$ cat src/rtl/histogram_engine.sv
`default_nettype none
// ============================================================================
// Module      : histogram_engine
// Description : Bins samples by their top BIN_W bits into saturating or
//               wrapping counters and dumps the result over a valid/ready stream.
// Revision    : 1.0 - initial release
// ============================================================================
module histogram_engine #(
    parameter int DATA_W    = 8,
    parameter int BIN_W     = 4,
    parameter int CNT_W     = 8,
    parameter int SATURATE  = 1,
    parameter int CLR_ON_RD = 0
) (
    input  logic              clk,
    input  logic              rst_n,
    input  logic              start,
    input  logic              stop,
    input  logic              smp_valid,
    input  logic [DATA_W-1:0] smp_data,
    output logic              out_valid,
    input  logic              out_ready,
    output logic [BIN_W-1:0]  out_bin,
    output logic [CNT_W-1:0]  out_count,
    output logic              out_last,
    output logic              busy,
    output logic              sat,
    output logic [7:0]        drop_cnt
);

    localparam int              NUM_BINS  = 1 << BIN_W;
    localparam logic [CNT_W-1:0] c_CNT_MAX = '1;

    typedef enum logic [1:0] {
        S_IDLE  = 2'd0,
        S_ACCUM = 2'd1,
        S_DUMP  = 2'd2
    } state_t;

    state_t           r_state;
    logic [CNT_W-1:0] r_bins [NUM_BINS];
    logic [BIN_W-1:0] r_out_bin;
    logic             r_out_valid;
    logic             r_busy;
    logic             r_sat;
    logic [7:0]       r_drop_cnt;

    logic [BIN_W-1:0] w_idx;
    logic             w_clear;
    logic             w_accum_hit;
    logic             w_drop;
    logic             w_handshake;
    logic             w_is_last;
    logic             w_unused;

    assign w_idx       = smp_data[DATA_W-1 -: BIN_W];
    // Start is honoured everywhere except DUMP, and a restart beats a same-cycle sample.
    assign w_clear     = start && (r_state != S_DUMP);
    assign w_accum_hit = (r_state == S_ACCUM) && smp_valid && !start;
    assign w_drop      = smp_valid && (r_state != S_ACCUM);
    assign w_handshake = r_out_valid && out_ready;
    assign w_is_last   = (r_out_bin == {BIN_W{1'b1}});
    assign w_unused    = ^smp_data;

    always_ff @(posedge clk or negedge rst_n) begin
        if (!rst_n) begin
            r_state     <= S_IDLE;
            r_out_bin   <= '0;
            r_out_valid <= 1'b0;
            r_busy      <= 1'b0;
        end else begin
            case (r_state)
                S_IDLE: begin
                    if (start) begin
                        r_state <= S_ACCUM;
                        r_busy  <= 1'b1;
                    end
                end
                S_ACCUM: begin
                    if (!start && stop) begin
                        r_state     <= S_DUMP;
                        r_out_bin   <= '0;
                        r_out_valid <= 1'b1;
                    end
                end
                S_DUMP: begin
                    if (w_handshake) begin
                        if (w_is_last) begin
                            r_state     <= S_IDLE;
                            r_out_bin   <= '0;
                            r_out_valid <= 1'b0;
                            r_busy      <= 1'b0;
                        end else begin
                            r_out_bin <= r_out_bin + 1'b1;
                        end
                    end
                end
                default: begin
                    r_state     <= S_IDLE;
                    r_out_bin   <= '0;
                    r_out_valid <= 1'b0;
                    r_busy      <= 1'b0;
                end
            endcase
        end
    end

    always_ff @(posedge clk or negedge rst_n) begin
        if (!rst_n) begin
            for (int i = 0; i < NUM_BINS; i++) r_bins[i] <= '0;
        end else begin
            for (int i = 0; i < NUM_BINS; i++) begin
                if (w_clear) begin
                    r_bins[i] <= '0;
                end else if (w_accum_hit && (w_idx == BIN_W'(i))) begin
                    // Natural CNT_W overflow of the adder gives the wrap behaviour.
                    if ((r_bins[i] != c_CNT_MAX) || (SATURATE == 0))
                        r_bins[i] <= r_bins[i] + 1'b1;
                end else if ((CLR_ON_RD != 0) && w_handshake && (r_out_bin == BIN_W'(i))) begin
                    r_bins[i] <= '0;
                end
            end
        end
    end

    always_ff @(posedge clk or negedge rst_n) begin
        if (!rst_n) begin
            r_sat      <= 1'b0;
            r_drop_cnt <= '0;
        end else begin
            if (w_clear)
                r_sat <= 1'b0;
            else if (w_accum_hit && (r_bins[w_idx] == c_CNT_MAX))
                r_sat <= 1'b1;

            if (w_clear)
                r_drop_cnt <= '0;
            else if (w_drop && (r_drop_cnt != 8'hFF))
                r_drop_cnt <= r_drop_cnt + 8'd1;
        end
    end

    assign out_valid = r_out_valid;
    assign out_bin   = r_out_bin;
    assign out_count = r_bins[r_out_bin];
    assign out_last  = r_out_valid && w_is_last;
    assign busy      = r_busy;
    assign sat       = r_sat;
    assign drop_cnt  = r_drop_cnt;

endmodule
`default_nettype wire

$ cat config.mk
export PLATFORM = asap7
export DESIGN_NAME = histogram_engine
export DESIGN_NICKNAME = d
export VERILOG_FILES = /design/src/rtl/histogram_engine.sv
export SDC_FILE = /design/constraint.sdc
export NUM_CORES = 1
export LEC_CHECK = 0
export ABC_CLOCK_PERIOD_IN_PS = 651
export BUFFER_PORTS_ARGS = -buffer_cell BUFx2_ASAP7_75t_R
export CAP_MARGIN = 20
export CORE_MARGIN = 3
export CORE_UTILIZATION = 50
export CORNER = TC
export CTS_BUF_LIST = BUFx4_ASAP7_75t_R BUFx8_ASAP7_75t_R
export CTS_CLUSTER_SIZE = 25
export DETAILED_ROUTE_END_ITERATION = 12
export GPL_ROUTABILITY_DRIVEN = 1
export GPL_TIMING_DRIVEN = 1
export PLACE_DENSITY = 0.67
export SYNTH_ARGS = -nofsm -noshare
export SYNTH_HDL_FRONTEND = slang
export SYNTH_SLANG_ARGS = --single-unit
$ cat constraint.sdc
# times in ps, capacitances in fF
create_clock -name clk -period 651 [get_ports clk]
set_input_delay 65.1 -clock clk [delete_from_list [all_inputs] [get_ports clk]]
set_output_delay 65.1 -clock clk [all_outputs]
set_load 2 [all_outputs]
$ cat asap7_excerpts/config.mk
# Excerpt of asap7/config.mk
# The design's config.mk overrides what is set with ?=.
export DONT_USE_CELLS          = *x1p*_ASAP7* *xp*_ASAP7*
export DONT_USE_CELLS          += SDF* ICG*
export PLACE_DENSITY ?= 0.60
export MIN_ROUTING_LAYER       ?= M2
export MIN_CLK_ROUTING_LAYER   ?= M4
export MAX_ROUTING_LAYER       ?= M7
$ cat asap7_excerpts/tech.lef
# Excerpt of asap7/lef/asap7_tech_1x_201209.lef
LAYER M2
  TYPE ROUTING ;
  DIRECTION HORIZONTAL ;
  WIDTH 0.018 ;
  PITCH 0.045 0.036 ;
END M2
LAYER M3
  TYPE ROUTING ;
  DIRECTION VERTICAL ;
  PITCH 0.036 ;
  WIDTH 0.018 ;
END M3
LAYER M4
  TYPE ROUTING ;
  DIRECTION HORIZONTAL ;
  PITCH 0.048 ;
  WIDTH 0.024 ;
END M4
LAYER M5
  TYPE ROUTING ;
  DIRECTION VERTICAL ;
  PITCH 0.048 ;
  WIDTH 0.024 ;
END M5
LAYER M6
  TYPE ROUTING ;
  DIRECTION HORIZONTAL ;
  PITCH 0.064 ;
  WIDTH 0.032 ;
END M6
LAYER M7
  TYPE ROUTING ;
  DIRECTION VERTICAL ;
  PITCH 0.064 ;
  WIDTH 0.032 ;
  TYPE ROUTING ;
  DIRECTION VERTICAL ;
END M7
# Excerpt of asap7/lef/asap7sc7p5t_28_R_1x_220121a.lef
SITE asap7sc7p5t
  CLASS CORE ;
  SIZE 0.054 BY 0.270 ;
END asap7sc7p5t
$ cat asap7_excerpts/setRC.tcl
# Excerpt of asap7/setRC.tcl
# Resistance in kohm and capacitance in fF, per um of wire. Final timing uses extracted values instead.
set_layer_rc -layer M2 -resistance 4.62311E-02 -capacitance 1.84542E-01
set_layer_rc -layer M3 -resistance 3.63251E-02 -capacitance 1.53955E-01
set_layer_rc -layer M4 -resistance 2.03083E-02 -capacitance 1.89434E-01
set_layer_rc -layer M5 -resistance 1.93005E-02 -capacitance 1.71593E-01
set_layer_rc -layer M6 -resistance 1.18619E-02 -capacitance 1.76146E-01
set_layer_rc -layer M7 -resistance 1.25311E-02 -capacitance 1.47030E-01
set_wire_rc -signal -resistance 3.23151E-02 -capacitance 1.73323E-01
set_wire_rc -clock -resistance 5.13971E-02 -capacitance 1.44549E-01
$ cat asap7_excerpts/cells.lib
/* Parts of the Liberty data used for synthesis and timing (excerpt, values as in the source).
   Cells: for some kinds of gate, the type with the most total area after synthesis of the first
   run. Some cells of the worst setup path after synthesis of the first run are included. Some of
   that path's arcs have their delay table, in full. Where several tables fit an arc's edges, the
   slowest sets its delay; tables that set no delay on this path are left out. Further tables are
   examples, with their first few index points only. Units and nominal conditions, the same in each
   file, are given once. Other cells, attributes and tables are omitted. */
/* asap7/lib/NLDM/asap7sc7p5t_AO_RVT_TT_nldm_211120.lib.gz */
library (asap7sc7p5t_AO_RVT_TT_nldm_211120) {
  delay_model : table_lookup;
  capacitive_load_unit (1,ff);
  leakage_power_unit : "1pW";
  time_unit : "1ps";
  voltage_unit : "1V";
  nom_temperature : 25;
  nom_voltage : 0.7;
  operating_conditions (PVT_0P7V_25C) {
    process : 1;
    temperature : 25;
    voltage : 0.7;
  }
  lu_table_template (delay_template_7x7_x1) {
    variable_1 : input_net_transition;
    variable_2 : total_output_net_capacitance;
  }
  cell (AO21x1_ASAP7_75t_R) {
    area : 0.08748;
    pin (Y) {
      direction : output;
      function : "(A1 * A2) + (B)";
      max_capacitance : 46.08;
      timing () {
        related_pin : "B";
        timing_sense : positive_unate;
        timing_type : combinational;
        when : "(!A1 * A2)";
        cell_fall (delay_template_7x7_x1) {
          index_1 ("5, 10, 20, 40, 80, 160, 320");
          index_2 ("0.72, 1.44, 2.88, 5.76, 11.52, 23.04, 46.08");
          values ( \
            "20.81, 23.8612, 29.1279, 38.7999, 57.5879, 94.9455, 169.559", \
            "22.0584, 25.1099, 30.3734, 40.0511, 58.8442, 96.2096, 170.819", \
            "24.6174, 27.6486, 32.9208, 42.6057, 61.4042, 98.7667, 173.379", \
            "28.9417, 32.0751, 37.433, 47.1668, 65.987, 103.329, 177.942", \
            "35.149, 38.4277, 43.9538, 53.8348, 72.8262, 110.203, 184.794", \
            "44.1108, 47.6239, 53.3742, 63.4855, 82.4563, 120.003, 194.66", \
            "57.3373, 61.3034, 67.5283, 77.9373, 96.9572, 134.506, 209.271" \
          );
        }
      }
    }
    pin (A1) {
      direction : input;
      capacitance : 0.556025;
      rise_capacitance : 0.556025;
      fall_capacitance : 0.547479;
    }
    pin (A2) {
      direction : input;
      capacitance : 0.57002;
      rise_capacitance : 0.57002;
      fall_capacitance : 0.56961;
    }
    pin (B) {
      direction : input;
      capacitance : 0.570737;
      rise_capacitance : 0.56451;
      fall_capacitance : 0.570737;
    }
  }
}
/* asap7/lib/NLDM/asap7sc7p5t_INVBUF_RVT_TT_nldm_220122.lib.gz */
library (asap7sc7p5t_INVBUF_RVT_TT_nldm_211120) {
  lu_table_template (delay_template_7x7_x1) {
    variable_1 : input_net_transition;
    variable_2 : total_output_net_capacitance;
  }
  cell (BUFx2_ASAP7_75t_R) {
    area : 0.0729;
    pin (Y) {
      direction : output;
      function : "A";
      max_capacitance : 92.16;
      timing () {
        related_pin : "A";
        timing_sense : positive_unate;
        timing_type : combinational;
        cell_fall (delay_template_7x7_x1) {
          index_1 ("5, 10, 20, 40, 80, 160, 320");
          index_2 ("1.44, 2.88, 5.76, 11.52, 23.04, 46.08, 92.16");
          values ( \
            "18.469, 21.5177, 26.7805, 36.4587, 55.2937, 92.8053, 167.651", \
            "20.1543, 23.2247, 28.4881, 38.1668, 57.0363, 94.5265, 169.396", \
            "23.8343, 26.8191, 32.0155, 41.7962, 60.6564, 98.2173, 173.081", \
            "30.2713, 33.4216, 38.7057, 48.4234, 67.1997, 104.667, 179.54", \
            "39.1506, 42.5447, 48.1008, 57.9234, 76.8625, 114.324, 189.127", \
            "51.4428, 55.2048, 61.1634, 71.2342, 90.1515, 127.804, 202.553", \
            "67.8243, 72.1925, 78.8022, 89.4095, 108.375, 145.638, 220.33" \
          );
        }
      }
    }
    pin (A) {
      direction : input;
      capacitance : 0.534279;
      rise_capacitance : 0.534279;
      fall_capacitance : 0.53423;
    }
  }
}
/* asap7/lib/NLDM/asap7sc7p5t_OA_RVT_TT_nldm_211120.lib.gz */
library (asap7sc7p5t_OA_RVT_TT_nldm_211120) {
  cell (OA211x2_ASAP7_75t_R) {
    area : 0.11664;
    leakage_power () {
      value : 158.446;
    }
    pin (Y) {
      direction : output;
      function : "(A1 * B * C) + (A2 * B * C)";
      max_capacitance : 92.16;
    }
    pin (A1) {
      direction : input;
      capacitance : 0.488092;
      rise_capacitance : 0.483123;
      fall_capacitance : 0.488092;
    }
    pin (A2) {
      direction : input;
      capacitance : 0.516908;
      rise_capacitance : 0.516651;
      fall_capacitance : 0.516908;
    }
    pin (B) {
      direction : input;
      capacitance : 0.393812;
      rise_capacitance : 0.393812;
      fall_capacitance : 0.387549;
    }
    pin (C) {
      direction : input;
      capacitance : 0.404454;
      rise_capacitance : 0.404454;
      fall_capacitance : 0.395856;
    }
  }
}
/* asap7/lib/NLDM/asap7sc7p5t_SEQ_RVT_TT_nldm_220123.lib */
library (asap7sc7p5t_SEQ_RVT_TT_nldm_220123) {
  lu_table_template (delay_template_7x7) {
    variable_1 : input_net_transition;
    variable_2 : total_output_net_capacitance;
  }
  power_lut_template (passive_power_template_7x1) {
    variable_1 : input_transition_time;
  }
  cell (DFFASRHQNx1_ASAP7_75t_R) {
    area : 0.37908;
    leakage_power () {
      value : 288.555;
    }
    pin (QN) {
      direction : output;
      function : "IQN";
      max_capacitance : 46.08;
      timing () {
        related_pin : "CLK";
        timing_sense : non_unate;
        timing_type : rising_edge;
        cell_rise (delay_template_7x7) {
          index_1 ("5, 10, 20, 40, 80, 160, 320");
          index_2 ("0.72, 1.44, 2.88, 5.76, 11.52, 23.04, 46.08");
          values ( \
            "51.286, 56.4726, 65.0016, 79.1087, 103.387, 149.391, 240.437", \
            "53.0107, 58.1956, 66.7304, 80.8384, 105.117, 151.12, 242.151", \
            "56.3661, 61.5683, 70.0939, 84.197, 108.496, 154.343, 245.679", \
            "61.9452, 67.1315, 75.668, 89.7751, 114.05, 160.054, 251.087", \
            "69.8395, 75.034, 83.5705, 97.6775, 121.97, 167.944, 259.157", \
            "80.5917, 85.7686, 94.3048, 108.414, 132.658, 178.637, 269.669", \
            "94.6007, 99.7828, 108.309, 122.414, 146.703, 192.672, 283.54" \
          );
        }
      }
    }
    pin (CLK) {
      direction : input;
      capacitance : 0.462899;
      rise_capacitance : 0.462899;
      fall_capacitance : 0.461096;
      internal_power () {
        when : "(!D * !RESETN * !SETN * !QN)";
        rise_power (passive_power_template_7x1) {
          index_1 ("5, 10");
          values ( \
            "0.267014, 0.264108" \
          );
        }
      }
    }
    pin (D) {
      direction : input;
      capacitance : 0.561679;
      rise_capacitance : 0.561679;
      fall_capacitance : 0.558755;
    }
    pin (RESETN) {
      direction : input;
      capacitance : 0.73979;
      rise_capacitance : 0.73979;
      fall_capacitance : 0.737324;
    }
    pin (SETN) {
      direction : input;
      capacitance : 1.07945;
      rise_capacitance : 1.07724;
      fall_capacitance : 1.07945;
    }
    ff (IQN,IQNN) {
      clear : "!SETN";
      clocked_on : "CLK";
      next_state : "!D";
      preset : "!RESETN";
    }
  }
}
/* asap7/lib/NLDM/asap7sc7p5t_SIMPLE_RVT_TT_nldm_211120.lib.gz */
library (asap7sc7p5t_SIMPLE_RVT_TT_nldm_211120) {
  cell (AND3x1_ASAP7_75t_R) {
    area : 0.08748;
    leakage_power () {
      value : 100.76;
    }
    pin (Y) {
      direction : output;
      function : "(A * B * C)";
      max_capacitance : 46.08;
    }
    pin (A) {
      direction : input;
      capacitance : 0.589755;
      rise_capacitance : 0.589102;
      fall_capacitance : 0.589755;
    }
    pin (B) {
      direction : input;
      capacitance : 0.553015;
      rise_capacitance : 0.553015;
      fall_capacitance : 0.541101;
    }
    pin (C) {
      direction : input;
      capacitance : 0.55229;
      rise_capacitance : 0.55229;
      fall_capacitance : 0.539277;
    }
  }
  cell (NAND2x1_ASAP7_75t_R) {
    area : 0.08748;
    leakage_power () {
      value : 91.2355;
    }
    pin (Y) {
      direction : output;
      function : "(!A) + (!B)";
      max_capacitance : 46.08;
    }
    pin (A) {
      direction : input;
      capacitance : 0.990183;
      rise_capacitance : 0.990183;
      fall_capacitance : 0.953971;
    }
    pin (B) {
      direction : input;
      capacitance : 0.990331;
      rise_capacitance : 0.988843;
      fall_capacitance : 0.990331;
    }
  }
  cell (OR3x1_ASAP7_75t_R) {
    area : 0.08748;
    leakage_power () {
      value : 98.7865;
    }
    pin (Y) {
      direction : output;
      function : "(A) + (B) + (C)";
      max_capacitance : 46.08;
    }
    pin (A) {
      direction : input;
      capacitance : 0.591509;
      rise_capacitance : 0.591509;
      fall_capacitance : 0.589412;
    }
    pin (B) {
      direction : input;
      capacitance : 0.553062;
      rise_capacitance : 0.541743;
      fall_capacitance : 0.553062;
    }
    pin (C) {
      direction : input;
      capacitance : 0.553348;
      rise_capacitance : 0.540973;
      fall_capacitance : 0.553348;
    }
  }
}
* Word-level counts from Yosys, hierarchy flattened
Index checks and enable logic that the tools add are counted.
** Operators by class
- $add $sub $neg :: 18
- Order comparisons :: 2
- Eq/ne operators :: 42
- Muxes and demuxes :: 73
- Bitwise operators :: 4
- Reduce and logical (&&, ||, !) cells :: 82
** Operators by type and width (count)
- $mux 8 :: 54
- $add 8x1->8 const B :: 17
- $ne 8x8->1 const B :: 17
- $reduce_bool 2->1 :: 34
- $bmux 8 s4 :: 2
- $eq 4x4->1 const B :: 9
- $reduce_and 2->1 :: 16
- $logic_and 1x1->1 :: 25
- $eq 4x3->1 const B :: 4
- $mux 4 :: 3
- $pmux 4 s3 :: 1
- $reduce_and 4->1 :: 3
- $ge 5x5->1 const B :: 2
- $not 4->5 :: 2
- $eq 4x2->1 const B :: 2
- $eq 8x8->1 const B :: 1
- $mux 2 :: 4
- $ne 2x2->1 const B :: 4
- $mux 1 :: 6
- $pmux 1 s3 :: 2
- $pmux 2 s3 :: 1
- $add 4x1->4 const B :: 1
- $eq 4x1->1 const B :: 1
- $logic_not 4->1 :: 1
- 7 further kinds :: 9
** Word-level totals
- Register bits :: 145
- Input bits :: 14
- Output and inout bits :: 24
- Word-level logic and storage cells :: 243

* Logic depth before layout (Yosys ltp)
Gate-level depths: netlist of the first run.
- Depth after elaboration :: 8
- Gate-level depth with buffers :: 8
- Mapped depth without buffers :: 6

* Least setup slack after synthesis of the first run
No wires, ideal clock.
- Path type :: reg2out
- From :: reg r_out_bin[0], in the netlist out_bin[0]
- To :: out out_count[2]
- Arrival :: 286.9 ps
- Setup slack :: 299.0 ps
- Cell stages (with the launch flop) :: 8
- Buffers on the path :: 2
- Cell sequence :: DFFASRHQNx1 > BUFx2 > INVx1 > BUFx2 > OA211x2 > OR3x1 > OA211x2 > AO21x1
** Between the ends
- Cells in the longest elaborated chain, start to end :: 4
** Ends and longest elaborated chain
- start: declaration :: line 42 : logic [BIN_W-1:0] r_out_bin;
- start signal: assignment :: line 94 : r_out_bin <= r_out_bin + 1'b1;
- $not 4->5 (not written as such) :: line 145 : assign out_count = r_bins[r_out_bin];
- $bmux 8 s4 :: line 145
- $mux 8 (not written as such) (2 in series) :: line 145
- end: declaration :: line 24 : output logic [CNT_W-1:0] out_count,
No other way between the ends. The select of a mux whose other input is x is not followed.

* Final worst setup path of the first run
- From :: reg r_out_bin[2], in the netlist out_bin[2]
- To :: out out_count[0]
Same word-level chain as after synthesis.

* Use of the excerpt's cells after synthesis of the first run
** Instances and area
- DFFASRHQNx1 :: count 145, area 54.967 um^2
- OA211x2 :: count 138, area 16.096 um^2
- NAND2x1 :: count 170, area 14.872 um^2
- OR3x1 :: count 111, area 9.710 um^2
- AND3x1 :: count 76, area 6.648 um^2
- BUFx2 :: count 84, area 6.124 um^2
- AO21x1 :: count 27, area 2.362 um^2
- other types (24) :: count 407, area 39.191 um^2
- total :: count 1158, area 149.970 um^2

* Cell delays on the worst setup path before layout of the first run
No wires, ideal clock.
** Launch
- Path type :: reg2out
- Launch clock arrival :: 0.0 ps
** Arc by arc
- DFFASRHQNx1 :: arc CLK to QN, transitions rise to rise, input transition 0.0 ps, fanout 1, output load 0.53 fF, arc delay 48.2 ps, arrival at the output 48.2 ps
- BUFx2 :: arc A to Y, transitions rise to rise, input transition 17.2 ps, fanout 10, output load 7.31 fF, arc delay 33.8 ps, arrival at the output 82.0 ps
- INVx1 :: arc A to Y, transitions rise to fall, input transition 35.6 ps, fanout 8, output load 4.69 fF, arc delay 29.7 ps, arrival at the output 111.6 ps
- BUFx2 :: arc A to Y, transitions fall to fall, input transition 37.5 ps, fanout 10, output load 7.97 fF, arc delay 41.6 ps, arrival at the output 153.3 ps
- OA211x2 :: arc C to Y, transitions fall to fall, input transition 31.3 ps, fanout 1, output load 0.55 fF, arc delay 43.9 ps, arrival at the output 197.2 ps
- OR3x1 :: arc B to Y, transitions fall to fall, input transition 12.6 ps, fanout 1, output load 0.39 fF, arc delay 27.5 ps, arrival at the output 224.7 ps
- OA211x2 :: arc B to Y, transitions fall to fall, input transition 9.8 ps, fanout 1, output load 0.57 fF, arc delay 34.3 ps, arrival at the output 259.0 ps
- AO21x1 :: arc B to Y, transitions fall to fall, input transition 12.8 ps, fanout 1, output load 2.00 fF, arc delay 27.9 ps, arrival at the output 286.9 ps
** End of the path
- Arrival :: 286.9 ps
- Required time :: 585.9 ps
- Setup slack :: 299.0 ps

==> reports/qor.yml, run 1 <==
cts_setup_buffers: 0
p_leak_nw: 123
grt_max_degree: 99
rsz0062_at_grt: "false"
dieWidth_um: 23.3
numCtsBuffers: 17
drt_iter0_markers: 433
ios: 38
post-route-period-util_pct: 81.0
hold_path.class: "input pin to async pin"
synth_seq_cells: 145
crit_fanout: 19
rows: 63
setup_viol: 0
post-route-min-period_ps: 527
fin_tns_setup_ps: 0
post_cts_resized: 0
grt_pass1_wl_mm: 5.46
yosysTopAreaCell: "DFFASRHQNx1"
worst_pin_slew_ps: 243
async_flop_share_pct: 100
grt_pass1_vias: 9757
crit_path_end_kind: "output port"
power_w: 0.000512
gp_congestion: 0.594
maxCapViolations: 0
power.density_nw_per_um2: 3180
fp.coreArea_um2: 294
hpwl_mm: 2.48
outcome: "complete, no violations"
synth_commonest_cells: "NAND2x1, DFFASRHQNx1, OA211x2"
ir_worst_vdd_mv: 1.56
fin_area_um2: 161
seq_area_frac_synth_pct: 36.7
worstPathRequired_ps: 586
crit_type: "flip-flop to output port"
dieHeight_um: 23.3
yosysTopAreaCellShare_pct: 36.7
final_nets: 1286
cts_root_buf: "BUFx4"
vias: 11400
placed_cell_area_um2: 156
relSlewSlack_pct: 23.9
hold_viol: 0
synth-warning-count: 1
clk_latency_ps: 83
place_ws_ps: 197
wl_per_cell_um: 2.54
cp-start-kind: "flip-flop"
ys_dominant_reg_cell: "DFFASRHQNx1"
portBuffers: 33
antenna_cells: 0
clockBufferDepth: 2
dieArea_um2: 544
fillers: 1671
fmax_mhz: 1900
drtPass1Iterations: 4
postCtsHoldBufs: 0
yosysUniqueCellTypes: 31
drc: 0
yosys.cell_count.top_type: "NAND2x1"
grt_usage_pct: 7.90
finalClockSkew_ps: 5.86
drive_above_1_share_pct: 25.4
routed_wirelength_mm: 3.58
netlist_area_um2: 150
cts.sinks: 145
slew_viol_final: 0
cp.arrival_ps: 462
start_util_pct: 51.0
path_clk_slew_ps: 18
antenna_left: 0
syn_inst: 1158
setup_ws_ps: 124
htreeDepth: 4
synthTopCellsByArea: "DFFASRHQNx1, OA211x2, NAND2x1"
tritoncts: "done"
vias_per_cell: 8.11
area_growth_syn_to_layout_pct: 7.31
avgSynthCellArea_um2: 0.130
grt_overflow: 0
## critical path: stages, from the launching register on
cell         delay (ps)
DFFASRHQNx1         129
INVx1               113
OR3x1                57
AND3x1               21
AO21x1               27
BUFx2                25
## layer usage
layer  track usage (%)  wire length, µm  vias up
M2                19.7             1410     6525
M6                   0                0        0
M7                   0                0        -
M3                14.6             1680      708
M4                2.83              429       49
M1                   -                -     4157
M5                1.47               59        0
## per-stage QoR
stage / hold WS (ps) / instances / util (%)
detailed placement: 63.7 / 1379 / 53.2
global placement: 64.3 / 1379 / 53.2
finish: 7.85 / 1410 / 54.8
CTS: 8.64 / 1410 / 54.8
global route: 5.88 / 1410 / 54.8
floorplan: 43.9 / 1302 / -
## path summary, 6_finish.rpt
path	endpoint	cells after the start	slack, ps	start
min in group clk	r_state[0]	3	12	stop
worst max register to register	r_bins[62]	5	258	r_state[0]
worst min register to register	r_bins[111]	1	65	r_bins[111]
max in group asynchronous	r_bins[27]	2	465	rst_n
worst min-delay path	r_bins[94]	1	8	rst_n
worst max-delay path	out_count[0]	5	124	out_bin[2]
## cells by family (layout without fill, tap and decap cells)
family | count (synthesis) | count (layout) | synth area share [%]
AOI/OAI and AO/OA | 261 | 261 | 19.9
xor gates and xnor gates | 35 | 35 | 3.80
buffers and inverters | 202 | 184 | 7.87
DFF | 145 | 145 | 36.7
other | 1 | 145 | 0.0292
and+or+nand+nor | 514 | 514 | 31.7
## sequential cells by signal (all words and copies together) (netlist names)
name	cells
out_valid	1
busy	1
sat	1
drop_cnt	8
r_state	2
r_bins	128
out_bin	4
## power by group
part | total, W | switching (W) | internal [W] | leakage, nW
logic | 0.000142 | 0.0000855 | 0.0000564 | 96.8
clock network | 0.000213 | 0.000109 | 0.000104 | 5.58
registers | 0.000158 | 0.00000654 | 0.000151 | 20.5
## layout make-up
cell class | instances | area (µm²) | share of cell area [%]
multi-input combinational | 810 | 83.2 | 51.7
sequential | 145 | 55.0 | 34.2
tie | 145 | 6.34 | 3.94
inverter | 111 | 4.90 | 3.04
tap | 126 | 3.67 | 2.28
timing repair buffer | 42 | 3.41 | 2.12
clock buffer | 19 | 3.25 | 2.02
clock inverter | 12 | 1.22 | 0.761
## layout by cell type (no fill, tap or decap), types with 31 or more instances in the layout
cell type	count
AND2x2	39
AND3x1	76
BUFx2	31
DFFASRHQNx1	145
INVx1	108
NAND2x1	170
OA211x2	138
OAI21x1	52
OR3x1	111
OR4x1	41
TIEHIx1	145
(Power assumes the default switching activity.)
==> inputs of run 2 (changes only) <==
--- a/config.mk
+++ b/config.mk
@@ -5,7 +5,7 @@
 export SDC_FILE = /design/constraint.sdc
 export NUM_CORES = 1
 export LEC_CHECK = 0
-export ABC_CLOCK_PERIOD_IN_PS = 651
+export ABC_CLOCK_PERIOD_IN_PS = 540
 export BUFFER_PORTS_ARGS = -buffer_cell BUFx2_ASAP7_75t_R
 export CAP_MARGIN = 20
 export CORE_MARGIN = 3
==> constraint.sdc (replaced) <==
# times in ps, capacitances in fF
create_clock -name clk -period 540 [get_ports clk]
set_input_delay 54 -clock clk [delete_from_list [all_inputs] [get_ports clk]]
set_output_delay 54 -clock clk [all_outputs]
set_load 2 [all_outputs]
==> run 2 against run 1 <==
- sequential share of layout area decreased by 0.13 points
- first-iteration DRC count decreased by 22%
- largest power group unchanged
- hold slack got worse by 0.29 ps
- worst setup slack got worse by 110 ps
- critical path type unchanged
- global-route usage decreased by 0.052 points
- combinational power increased by 22%
- sequential cell count unchanged
- clock skew decreased by 0.20 ps
- highest routed layer unchanged
- utilization increased by 0.21 points
- critical endpoint is now out_count[7]
==> reports/qor.yml, run 2 (same netlist as run 1, synthesis figures left out) <==
outcome: "complete, no violations"
fillers: 1626
hold_path.class: "input pin to flip-flop"
crit_fanout: 66
fin_cells: 1417
cts_root_buf: "BUFx4"
hold_viol: 0
vias: 11500
rows: 63
drt_iter0_markers: 336
power.density_nw_per_um2: 3820
seqPwrFrac_pct: 30.7
clk_latency_ps: 83
swShare_pct: 40.4
dieHeight_um: 23.3
ir_worst_vdd_mv: 1.74
power_switching_w: 0.000249
wl_m2_mm: 1.36
htreeDepth: 4
worstPathRequired_ps: 486
holdPathStages: 2
multi_input_area_um2: 83.2
p_int_w: 0.000368
wl_m4_um: 474
ff2ff_path_depth: 5
fp.coreArea_um2: 294
drc: 0
cts_setup_buffers: 0
worstHoldStart: "start"
post-route-min-period_ps: 522
ios: 38
place_ws_ps: 134
relSlewSlack_pct: 22.4
start_util_pct: 51.0
r2r_slack_ps: 147
fin_tns_setup_ps: 0
clockPowerShare_pct: 41.3
routed_wirelength_mm: 3.58
crit_path_end_kind: "output port"
layout_commonest_cell: "NAND2x1"
portBuffers: 33
hpwl_mm: 2.51
seq_area_um2: 55.0
post-route-period-util_pct: 96.7
setup_viol: 0
r2r-end: "r_bins[62]"
path_clk_slew_ps: 18
clockBufferDepth: 2
maxCapViolations: 0
worst_pin_slew_ps: 248
drtPass1Iterations: 4
r2r-start: "r_state[0]"
largest_register_ff_count: 128
cts.sinks: 145
tritoncts: "done"
cp.arrival_ps: 468
antenna_cells: 0
cp-start-kind: "flip-flop"
gp_congestion: 0.575
grt_overflow: 0
utilization_pct: 55.0
top_register: "r_bins"
final_cell_mix: "NAND2x1, DFFASRHQNx1, TIEHIx1"
final_nets: 1292
fmax_mhz: 1910
p_leak_nw: 123
area_growth_syn_to_layout_pct: 7.72
grt_max_degree: 67
grt_pass1_wl_mm: 5.42
drive_above_1_share_pct: 25.8
post-place-cells: 1383
hold_slack_ps: 7.56
numCtsBuffers: 17
rsz0062_at_grt: "false"
wl_per_cell_um: 2.53
setup_ws_ps: 17.7
antenna_left: 0
wl_m3_mm: 1.69
dieArea_um2: 544
power_frac_comb_pct: 28.0
finalClockSkew_ps: 5.66
vias_per_cell: 8.10
grt_pass1_vias: 9802
crit_type: "flip-flop to output port"
hold_end: "r_state[0]"
grt_usage_pct: 7.85
dieWidth_um: 23.3
slew_viol_final: 0
-- run 2: metal layers --
layer / GRT usage [%] / part of all wire (%) / vias to the layer above
M3: 14.8 / 47 / 755
M4: 3.04 / 13 / 42
M2: 19.2 / 38 / 6516
M6: 0 / 0 / 0
M1: - / - / 4169
M5: 1.22 / 1.3 / 0
M7: 0 / 0 / -
-- run 2: stage by stage --
step | area, µm² | total power [W]
detailed placement | 157 | 0.000367
CTS | 161 | 0.000620
finish | 162 | 0.000617
floorplan | 156 | 0.000336
global route | 162 | 0.000639
global placement | 157 | 0.000366
-- run 2: layout make-up --
cell class	count	share of cell area, %
multi-input combinational	810	51.5
sequential	145	34.0
tie	145	3.93
inverter	111	3.03
timing repair buffer	48	2.38
tap	126	2.27
clock buffer	17	1.80
clock inverter	15	1.08
-- run 2: power groups by stage --
stage | Clock [W] | Sequential, W | Combinational, W
after floorplan | 0 | 0.000192 | 0.000144
after global placement | 0 | 0.000195 | 0.000171
after detailed placement | 0 | 0.000195 | 0.000172
after CTS | 0.000257 | 0.000190 | 0.000172
after global routing | 0.000268 | 0.000190 | 0.000182
final | 0.000255 | 0.000190 | 0.000173
-- run 2: worst max-delay path, stage by stage (launching register included) --
cell and delay, ps:
DFFASRHQNx1 63, BUFx3 48, OA211x2 97, OR3x1 30
OA211x2 37, AO21x1 26, BUFx2 24
-- run 2: repair_timing --
item                      4_1_cts  5_1_grt
hold endpoints to repair        1       17
resized for setup               0        0
hold buffers                    1        1
-- run 2: worst max-delay path by stage --
stage                      startpoint  slack [ps]            to
after floorplan            out_bin[0]         199  out_count[2]
after global placement    smp_data[6]         136     r_bins[5]
after detailed placement  smp_data[6]         134     r_bins[5]
after CTS                  out_bin[0]          53  out_count[3]
after global routing       out_bin[1]          14  out_count[7]
final                      out_bin[1]          18  out_count[7]
==> inputs of run 3 (changes only) <==
--- a/config.mk
+++ b/config.mk
@@ -8,7 +8,6 @@
 export ABC_CLOCK_PERIOD_IN_PS = 540
 export BUFFER_PORTS_ARGS = -buffer_cell BUFx2_ASAP7_75t_R
 export CAP_MARGIN = 20
-export CORE_MARGIN = 3
 export CORE_UTILIZATION = 50
 export CORNER = TC
 export CTS_BUF_LIST = BUFx4_ASAP7_75t_R BUFx8_ASAP7_75t_R
==> run 3 against run 2 <==
- power decreased by 0.88%
- critical path depth decreased by 1
- non-clock buffer count decreased by 2
- largest cell class unchanged
- combinational power about the same
- count of clock-buffer cells in the layout increased by 2
- hold slack got worse by 4.6 ps
- via count about the same
- fmax increased by 3.4%
- largest power group unchanged
- highest routed layer unchanged
- critical path type unchanged
==> reports/qor.yml, run 3 (same netlist as run 1, synthesis figures left out) <==
dieWidth_um: 19.3
crit_chain: "INVx1 -> OR3x1 -> AND3x1 -> AO21x1 -> BUFx2"
relSlewSlack_pct: 23.0
drtPass1Iterations: 4
drc: 0
utilization_pct: 54.8
vias: 11500
cp_num_buf_inv: 2
slew_viol_final: 0
finalClockSkew_ps: 6.50
post-route-period-util_pct: 93.5
top_register: "r_bins"
largest_register_ff_count: 128
cp.arrival_ps: 451
rsz0062_at_grt: "false"
portBuffers: 33
worst_pin_slew_ps: 246
cp_slowest_cell: "DFFASRHQNx1"
cts.sinks: 145
r2r_slack_ps: 146
crit_fanout: 19
crit_path_end_kind: "output port"
r2r-end: "r_bins[86]"
ff2ff_path_depth: 5
setup_viol: 0
dieHeight_um: 19.3
cp-start-kind: "flip-flop"
tritoncts: "done"
dieArea_um2: 373
p_leak_nw: 123
clk_latency_ps: 82
post-place-cells: 1381
post-route-min-period_ps: 505
cp_slowest_stage_delay_ps: 123
grt_overflow: 0
fin_tns_setup_ps: 0
area_growth_syn_to_layout_pct: 7.41
wl_per_cell_um: 2.44
power.density_nw_per_um2: 3800
hold_path.class: "input pin to async pin"
start_util_pct: 51.0
grt_usage_pct: 11.3
htreeDepth: 4
grt_pass1_wl_mm: 5.23
worst_path_dominant_cell_family: "buffers and inverters"
setup_ws_ps: 34.9
cts_root_buf: "BUFx4"
path_clk_slew_ps: 17
ios: 38
drt_iter0_markers: 312
r2r-start: "r_state[0]"
grt_max_degree: 80
maxCapViolations: 0
grt_pass1_vias: 9638
drive_above_1_share_pct: 25.7
final_cell_mix: "NAND2x1, DFFASRHQNx1, TIEHIx1"
hpwl_mm: 2.40
ir_worst_vdd_mv: 1.85
vias_per_cell: 8.11
gp_congestion: 0.577
antenna_left: 0
fin_cells: 1415
numCtsBuffers: 17
power_w: 0.000612
layout_commonest_cell: "NAND2x1"
crit_type: "flip-flop to output port"
place_ws_ps: 132
worstPathRequired_ps: 486
fmax_mhz: 1980
clockBufferDepth: 2
hold_viol: 0
outcome: "complete, no violations"
antenna_cells: 0
rows: 63
fp.coreArea_um2: 294
routed_wirelength_mm: 3.45
final_nets: 1290
post_cts_resized: 0
[run 3: cell count changes in the layout (fill, tap and decap cells not counted)]
cell	previous run	this run
BUFx10	0	1
BUFx3	12	9
BUFx4	2	3
BUFx8	16	17
CKINVDCx5p33	2	0
INVx4	2	4
INVx5	3	2
INVx6	2	1
[run 3: metrics by stage]
step	hold WS, ps	cell area, µm²
after floorplan	32.8	156
after global routing	1.38	161
final	2.99	161
after CTS	1.50	161
after detailed placement	65.2	157
after global placement	64.4	157
[run 3: how the worst max path moves through the flow]
stage / to / startpoint / depth (start not counted)
after floorplan: out_count[2] / out_bin[0] / 7
after global placement: out_count[0] / out_bin[2] / 5
after detailed placement: out_count[0] / out_bin[2] / 5
after CTS: out_count[0] / out_bin[2] / 5
after global routing: out_count[0] / out_bin[2] / 5
final: out_count[0] / out_bin[2] / 5
[run 3: where the power goes]
part	internal [W]	switching (W)	total [W]
Combinational	0.0000685	0.000103	0.000171
Clock	0.000123	0.000128	0.000251
Sequential	0.000182	0.00000774	0.000190
[run 3: final cells by class]
| type | count | area, µm² |
|---|---|---|
| clock buffers | 19 | 3.18 |
| clock inverters | 13 | 1.06 |
| fillers | 1673 | 133 |
| inverters | 111 | 4.90 |
| multi-input cells | 810 | 83.2 |
| flip-flops and latches | 145 | 55.0 |
| well taps | 126 | 3.67 |
| tie cells | 145 | 6.34 |
| repair buffers | 46 | 3.79 |
[run 3: timing repair]
| item | CTS | global route |
|---|---|---|
| endpoints found under the hold margin | 1 | 8 |
| hold buffers | 1 | 1 |
| setup buffers | 0 | 0 |
[run 3: layer usage]
| layer | vias up | GRT usage, % | share of wire, % | routed length (µm) |
|---|---|---|---|---|
| M7 | - | 0 | 0 | 0 |
| M6 | 0 | 0 | 0 | 0 |
| M5 | 0 | 1.94 | 1.1 | 38 |
| M4 | 45 | 2.69 | 10 | 344 |
| M3 | 699 | 22.3 | 49 | 1690 |
| M2 | 6563 | 28.3 | 40 | 1380 |
| M1 | 4167 | - | - | - |
